File: config.mk
export PLATFORM = asap7
export DESIGN_NAME = shift_op_sequencer
export DESIGN_NICKNAME = d
export VERILOG_FILES = /design/src/rtl/shift_op_sequencer.sv
export SDC_FILE = /design/constraint.sdc
export NUM_CORES = 1
export LEC_CHECK = 0
export CORE_UTILIZATION = 65
export CORNER = TC
export DETAILED_ROUTE_END_ITERATION = 10
export DONT_BUFFER_PORTS = 1
export PLACE_DENSITY = 0.84
export SYNTH_ARGS = -nofsm -noshare
export SYNTH_HDL_FRONTEND = slang
export SYNTH_SLANG_ARGS = --single-unit
File: constraint.sdc
# times in ps, capacitances in fF
create_clock -name clk -period 550 [get_ports clk]
set_clock_uncertainty 15 [all_clocks]
set_input_delay 110 -clock clk [delete_from_list [all_inputs] [get_ports clk]]
set_output_delay 110 -clock clk [all_outputs]
set_load 0.5 [all_outputs]
File: src/rtl/shift_op_sequencer.sv
// Multi-op shift unit: sequences one or two passes through a single 8-bit
// combinational barrel shifter to provide SLL, SRL, ROL and SRA.

module Barrel_Shifter (
  input  logic [7:0] data,
  input  logic [2:0] shift,
  input  logic       LR,
  output logic [7:0] out
);
  // LR=0 shifts left, LR=1 shifts right; both fill with zeros.
  assign out = LR ? (data >> shift) : (data << shift);
endmodule

module shift_op_sequencer (
  input  logic       clk,
  input  logic       rst,
  input  logic       start_valid,
  output logic       start_ready,
  input  logic [1:0] op,
  input  logic [7:0] din,
  input  logic [2:0] amt,
  output logic [7:0] dout,
  output logic       dout_valid,
  input  logic       dout_ready,
  output logic       busy,
  output logic [7:0] ops_done
);

  typedef enum logic [1:0] {IDLE, PASS1, PASS2, DONE} state_t;

  localparam logic [1:0] OP_SLL = 2'b00;
  localparam logic [1:0] OP_SRL = 2'b01;
  localparam logic [1:0] OP_ROL = 2'b10;
  localparam logic [1:0] OP_SRA = 2'b11;

  state_t      state_q, state_d;
  logic [1:0]  op_q, op_d;
  logic [7:0]  din_q, din_d;
  logic [2:0]  amt_q, amt_d;
  logic [7:0]  acc_q, acc_d;
  logic [7:0]  dout_q, dout_d;
  logic        dout_valid_q, dout_valid_d;
  logic [7:0]  ops_done_q, ops_done_d;

  logic [7:0]  sh_data;
  logic [2:0]  sh_amt;
  logic        sh_lr;
  logic [7:0]  sh_out;

  Barrel_Shifter u_shifter (
    .data  (sh_data),
    .shift (sh_amt),
    .LR    (sh_lr),
    .out   (sh_out)
  );

  assign start_ready = (state_q == IDLE) && !rst;
  assign busy        = (state_q != IDLE);
  assign dout        = dout_q;
  assign dout_valid  = dout_valid_q;
  assign ops_done    = ops_done_q;

  // NOTE: every signal gets a default before the case so no path leaves a latch.
  always_comb begin
    state_d      = state_q;
    op_d         = op_q;
    din_d        = din_q;
    amt_d        = amt_q;
    acc_d        = acc_q;
    dout_d       = dout_q;
    dout_valid_d = dout_valid_q;
    ops_done_d   = ops_done_q;
    sh_data      = din_q;
    sh_amt       = amt_q;
    sh_lr        = 1'b0;

    unique case (state_q)
      IDLE: begin
        if (start_valid && start_ready) begin
          op_d    = op;
          din_d   = din;
          amt_d   = amt;
          state_d = PASS1;
        end
      end

      PASS1: begin
        sh_lr = (op_q == OP_SRL) || (op_q == OP_SRA);
        acc_d = sh_out;
        if ((op_q == OP_SLL) || (op_q == OP_SRL)) begin
          state_d = DONE;
        end else if (amt_q == 3'd0) begin
          acc_d   = din_q;
          state_d = DONE;
        end else begin
          state_d = PASS2;
        end
      end

      PASS2: begin
        sh_lr = 1'b1;
        if (op_q == OP_ROL) begin
          // 8-amt wraps into 3 bits correctly since amt is nonzero here.
          sh_amt = 3'd0 - amt_q;
          acc_d  = acc_q | sh_out;
        end else begin
          sh_data = 8'hFF;
          acc_d   = acc_q | (din_q[7] ? ~sh_out : 8'h00);
        end
        state_d = DONE;
      end

      DONE: begin
        if (!dout_valid_q) begin
          dout_d       = acc_q;
          dout_valid_d = 1'b1;
        end else if (dout_ready) begin
          dout_valid_d = 1'b0;
          ops_done_d   = ops_done_q + 8'd1;
          state_d      = IDLE;
        end
      end

      default: state_d = IDLE;
    endcase
  end

  // NOTE: state uses non-blocking assignments so every flop samples pre-edge values.
  always_ff @(posedge clk or posedge rst) begin
    if (rst) begin
      state_q      <= IDLE;
      op_q         <= 2'b00;
      din_q        <= 8'h00;
      amt_q        <= 3'd0;
      acc_q        <= 8'h00;
      dout_q       <= 8'h00;
      dout_valid_q <= 1'b0;
      ops_done_q   <= 8'h00;
    end else begin
      state_q      <= state_d;
      op_q         <= op_d;
      din_q        <= din_d;
      amt_q        <= amt_d;
      acc_q        <= acc_d;
      dout_q       <= dout_d;
      dout_valid_q <= dout_valid_d;
      ops_done_q   <= ops_done_d;
    end
  end

endmodule

==> results of run 1 <==
sequential cells by signal (all words and copies together), names as in the netlist:
register,count
din_q,8
state_q,2
dout,8
acc_q,8
amt_q,3
dout_valid,1
op_q,2
ops_done,8
layout make-up:
cell class	instances	area (sq um)	area share (%)
Multi-Input combinational cell	246	25.4	54.3
Timing Repair Buffer	4	0.350	0.750
Sequential cell	40	15.2	32.5
Tie cell	40	1.75	3.75
Inverter	36	1.60	3.44
Clock buffer	6	0.539	1.16
Tap cell	60	1.75	3.75
Clock inverter	2	0.175	0.375
placed cells by master, fill, tap and decap left out, types with 3 or more instances in the layout:
cell type    instances
AOI22x1              3
TIEHIx1             40
AO32x1               4
OA21x2              34
AND3x1              17
NOR2x1               7
OA22x2               3
AO221x1              6
AND4x1               4
NAND2x1             30
AOI21x1             13
BUFx2                5
XNOR2x2              9
AND2x2              17
INVx1               34
OR2x2                5
OR3x1               27
OAI21x1             10
BUFx3                4
AO21x1              33
OA211x2             12
DFFASRHQNx1         40
worst max-delay path: stages, from the launching register on:
cell and delay, ps:
DFFASRHQNx1 102, INVx2 44, OR5x1 90, OA211x2 59
AO221x1 36, AO32x1 41, OR3x1 32, OA211x2 36
OR3x1 30
logic make-up after synthesis:
| family | after synthesis | synth area share (%) |
|---|---|---|
| AO/OA/AOI/OAI | 121 | 30.4 |
| XOR/XNOR | 10 | 3.70 |
| buffers and inverters | 54 | 7.17 |
| flip-flops | 40 | 34.7 |
| other | 1 | 0.100 |
| AND/OR/NAND/NOR | 115 | 24.0 |
routing by layer:
layer	vias up	global-route usage, %	routed length (microns)
M4	28	3.27	115
M3	271	22.5	438
M1	1216	-	-
M2	1778	23.4	278
M7	-	0	0
M5	0	2.23	20
M6	0	0	0
power by group:
part | total (mW) | switching [mW] | leakage, nW | internal, mW
clock network | 0.0487 | 0.0314 | 0.784 | 0.0173
registers | 0.203 | 0.0502 | 7.30 | 0.153
logic | 0.478 | 0.243 | 21.8 | 0.235
total | 0.730 | 0.324 | 29.9 | 0.405
per-stage QoR:
stage	power [mW]	cell area (sq um)	util (%)	std cells	setup slack [ps]
after floorplan	0.643	45.4	-	380	171
after global placement	0.675	46.0	69.6	426	82.5
after detailed placement	0.680	46.0	69.6	426	76.6
after CTS	0.725	46.7	70.7	434	69.6
after global routing	0.754	46.7	70.7	434	54.4
final	0.730	46.7	70.7	434	61.5
path summary, 6_finish.rpt:
path | from | end | slack (ps) | cells past startpoint
max in group asynchronous | rst | acc_q[1] | 432 | 2
min in group asynchronous | rst | amt_q[2] | 53 | 2
hold / removal | amt[2] | amt_q[2] | 35 | 1
setup reg to reg | state_q[0] | acc_q[1] | 62 | 8
hold reg to reg | dout[6] | dout[6] | 40 | 1
setup / recovery | state_q[0] | acc_q[1] | 62 | 8
==> results.json, run 1 <==
{
  "outcome": "complete, no violations",
  "worstSetupPathType": "reg2reg",
  "portBuffers": 0,
  "timing.final.max_slew_violations": 0,
  "clk_latency_ps": 56,
  "max_clock_freq_mhz": 2050,
  "starting_utilization_of_the_core_area_pct": 66.2,
  "syn_inst": 341,
  "fin_tns_setup_ps": 0,
  "ios": 36,
  "worstHoldPathType": "in2reg",
  "antenna-diode-count": 0,
  "clock_tree.buffer_depth": 2,
  "synth_largest_area_cell": "DFFASRHQNx1",
  "fp.dieArea_sq_um": 104,
  "via_per_inst": 7.59,
  "post_cts_hold_buffer_count": 0,
  "irDropWorstVdd_mv": 3.61,
  "synth.top_cells.by_area": "DFFASRHQNx1 35%, OA21x2 7.9%, AO21x1 6.6%",
  "timing_worst_slew_pin_value_ps": 127,
  "summed_instance_area_of_the_synthesized_netlist_sq_um": 43.7,
  "num_rows": 30,
  "n_fill_cell": 361,
  "max_slew_margin_pct": 60.4,
  "yosys_most_used_dff": "DFFASRHQNx1",
  "cts_tree": "built",
  "critPathLaunchType": "register",
  "grt_start_max_net_pins": 41,
  "cts_buffers": 5,
  "crit_path_end_kind": "register",
  "number_of_nets_with_antenna_violations_after_detailed_routing": 0,
  "final_min_period_over_clock_period_pct": 88.8,
  "place.gp.congestion": 0.576,
  "detail_route.first_pass.iterations": 4,
  "crit_required_ps": 589,
  "fin_nets": 390,
  "cts_repair_resize_count": 0,
  "path_max_fanout": 12,
  "syn-mean-instance-area_sq_um": 0.128,
  "design.core.area_sq_um": 66.0,
  "synth_most_common_cell": "DFFASRHQNx1",
  "report.final.hold_viol_count": 0,
  "finalWirelength_microns": 852,
  "cell_variety_after_synth": 32,
  "area_growth_syn_to_layout_pct": 6.84,
  "yosysWarningCount": 1,
  "globalRouteOverflowTotal": 0,
  "drt_iter0_markers": 111,
  "hold_ws_ps": 35.4,
  "postCtsSetupRepairBufs": 0,
  "ys_ff_latch": 40,
  "floorplan.die.width_microns": 10.2,
  "die_y_microns": 10.2,
  "dp_hpwl_microns": 658,
  "synth_seq_area_share_pct": 34.7,
  "post-route-drc-count": 0,
  "synthArstFlopShare_pct": 100,
  "cts_root_buf": "BUFx2",
  "clkSlewWorstSetupHoldPaths_ps": 42,
  "avgRoutedWirePerCell_microns": 1.96,
  "power_density_nw_per_um2": 15600,
  "clock_sinks": 40,
  "setup_viol_count_final": 0,
  "rsz0062_at_grt": "no",
  "wire_length_of_the_first_global_routing_pass_microns": 1380,
  "critical_path_arrival_ps": 527,
  "dr_total_vias": 3293,
  "global_route.usage.total_pct": 10.6,
  "layout-drive-gt1-share_pct": 25.9,
  "htreeDepth": 2,
  "static_leakage_nw": 29.9,
  "synth_cell_count_leaders": "40 x DFFASRHQNx1, 34 x INVx1, 34 x OA21x2, 33 x AO21x1, 30 x NAND2x1",
  "yosys.area.top_type_share_pct": 34.7,
  "final.min_clock_period_ps": 488,
  "grt_pass1_vias": 2966,
  "number_of_violations_of_the_max_capacitance_limit": 0
}
(Power assumes the default switching activity.)
==> run 2: changes to the inputs <==
Settings changed: CTS_BUF_LIST set to BUFx16f_ASAP7_75t_R, SLEW_MARGIN set to 40.
==> run 2 against run 1 <==
Against the previous run:
- utilization up 1.7 points
- clock power rose by 110%
- die area unchanged
- sequential cell count unchanged
- first-iteration DRC count shrank 19%
- non-clock buffer count unchanged
- register-to-register slack better by 5 ps
- total power increased by 8.1%
- critical endpoint unchanged
==> results.json, run 2 (synthesis results as in run 1) <==
{
  "outcome": "complete, no violations",
  "fp.dieArea_sq_um": 104,
  "finalWirelength_microns": 870,
  "via_per_inst": 7.64,
  "clkSlewWorstSetupHoldPaths_ps": 12,
  "static_leakage_nw": 31.9,
  "power.share.sequential_pct": 26.0,
  "logic_gate_share_of_total_power_pct": 60.9,
  "instances_no_fill": 434,
  "post_cts_hold_buffer_count": 0,
  "worstSetupPathType": "reg2reg",
  "cp_slowest_cell": "DFFASRHQNx1",
  "path_max_fanout": 12,
  "setup_viol_count_final": 0,
  "layout-drive-gt1-share_pct": 25.9,
  "r2r-start": "state_q[0]",
  "timing.final.max_slew_violations": 0,
  "startpoint": "state_q[0]",
  "fin_nets": 390,
  "antenna-diode-count": 0,
  "floorplan.die.width_microns": 10.2,
  "max_clock_freq_mhz": 2070,
  "starting_utilization_of_the_core_area_pct": 66.2,
  "cts_repair_resize_count": 0,
  "final.min_clock_period_ps": 483,
  "post-route-drc-count": 0,
  "place.gp.congestion": 0.576,
  "dr_total_vias": 3315,
  "slowest_delay_ps": 94,
  "htreeDepth": 2,
  "portBuffers": 0,
  "area_growth_syn_to_layout_pct": 9.41,
  "crit_path_end_kind": "register",
  "seqCellArea_sq_um": 15.2,
  "crit_chain": "INVx2 -> OR5x1 -> OA211x2 -> AO221x1 -> AO32x1 -> OR3x1 -> OA211x2 -> OR3x1",
  "placed_cell_count": 426,
  "grt_start_max_net_pins": 41,
  "clk_latency_ps": 41,
  "clock_tree.buffer_depth": 2,
  "worst_hold_path.num_cells": 1,
  "cellInternalPower_uw": 455,
  "max_slew_margin_pct": 61.1,
  "final_min_period_over_clock_period_pct": 87.9,
  "rrSetupSlack_ps": 67,
  "report.final.hold_viol_count": 0,
  "critical_path_arrival_ps": 503,
  "timing_worst_slew_pin_value_ps": 124,
  "fin_tns_setup_ps": 0,
  "power.share.clock_pct": 13.1,
  "critPathLaunchType": "register",
  "irDropWorstVdd_mv": 3.79,
  "layout.core_utilization_pct": 72.4,
  "n_fill_cell": 340,
  "min-delay-start": "dout[6]",
  "number_of_nets_with_antenna_violations_after_detailed_routing": 0,
  "grt_pass1_vias": 2997,
  "cts_buffers": 5,
  "power.switching_uw": 334,
  "drt_iter0_markers": 90,
  "avgRoutedWirePerCell_microns": 2.00,
  "rsz0062_at_grt": "no",
  "crit_required_ps": 569,
  "number_of_violations_of_the_max_capacitance_limit": 0,
  "ios": 36,
  "design.core.area_sq_um": 66.0,
  "wire_length_of_the_first_global_routing_pass_microns": 1410,
  "worstHoldPathType": "reg2reg",
  "clock_sinks": 40,
  "postCtsSetupRepairBufs": 0,
  "die_y_microns": 10.2,
  "power_density_nw_per_um2": 16500,
  "global_route.usage.total_pct": 10.8,
  "worst_reg_to_reg_path_cell_count": 8,
  "cts_root_buf": "BUFx16f",
  "multi_input_comb_area_sq_um": 25.4,
  "cts_tree": "built",
  "globalRouteOverflowTotal": 0,
  "num_rows": 30,
  "dp_hpwl_microns": 658,
  "detail_route.first_pass.iterations": 4,
  "most-common-layout-cells": "40 x DFFASRHQNx1, 40 x TIEHIx1, 34 x INVx1, 34 x OA21x2, 33 x AO21x1",
  "power_switching_share_pct": 42.3
}
[run 2: cell types whose count changed in the layout (fill, tap and decap cells not counted)]
cell	previous run	this run
BUFx16f	0	5
BUFx2	5	0
BUFx8	1	0
INVx2	2	3
[run 2: path summary, 6_finish.rpt]
kind                               end
max in group asynchronous     acc_q[2]
setup reg to reg              acc_q[1]
hold reg to reg                dout[6]
setup / recovery              acc_q[1]
min in group asynchronous  ops_done[3]
hold / removal                 dout[6]
[run 2: stage by stage]
stage          total power, mW  instance area, sq um  worst slack [ps]  hold WS [ps]
2_1_floorplan            0.643                  45.4               171          41.1
3_3_place_gp             0.675                  46.0              82.5          42.6
3_5_place_dp             0.680                  46.0              76.6          43.4
4_1_cts                  0.784                  47.8              71.6          43.2
5_1_grt                  0.812                  47.8              56.9          44.7
6_report                 0.789                  47.8              66.5          42.4
[run 2: critical path: cells and delay by family (launching register included)]
family	cells	cell delay (ps)
AO/OA/AOI/OAI	4	172
buffers and inverters	1	44
flip-flops	1	94
AND/OR/NAND/NOR	3	150
[run 2: final cells by class]
cell class | count | area share (%)
repair buffers | 4 | 0.732
clock inverters | 3 | 0.488
well taps | 60 | 3.66
tie cells | 40 | 3.66
multi-input cells | 246 | 53.0
inverters | 36 | 3.35
clock buffers | 5 | 3.35
flip-flops and latches | 40 | 31.7
[run 2: power by group through the flow]
stage | clock (mW) | sequential (mW) | combinational, mW
final | 0.103 | 0.205 | 0.480
after global routing | 0.105 | 0.209 | 0.498
after CTS | 0.103 | 0.205 | 0.475
after detailed placement | 0 | 0.206 | 0.473
after global placement | 0 | 0.206 | 0.469
after floorplan | 0 | 0.192 | 0.451
[run 2: layer usage]
metal	wire, microns	track usage, %	part of all wire (%)	up-vias
M7	0	0	0	-
M6	0	0	0	0
M5	25	2.43	2.9	0
M4	117	4.07	13	34
M3	446	22.7	51	260
M2	282	23.2	32	1805
M1	-	-	-	1216
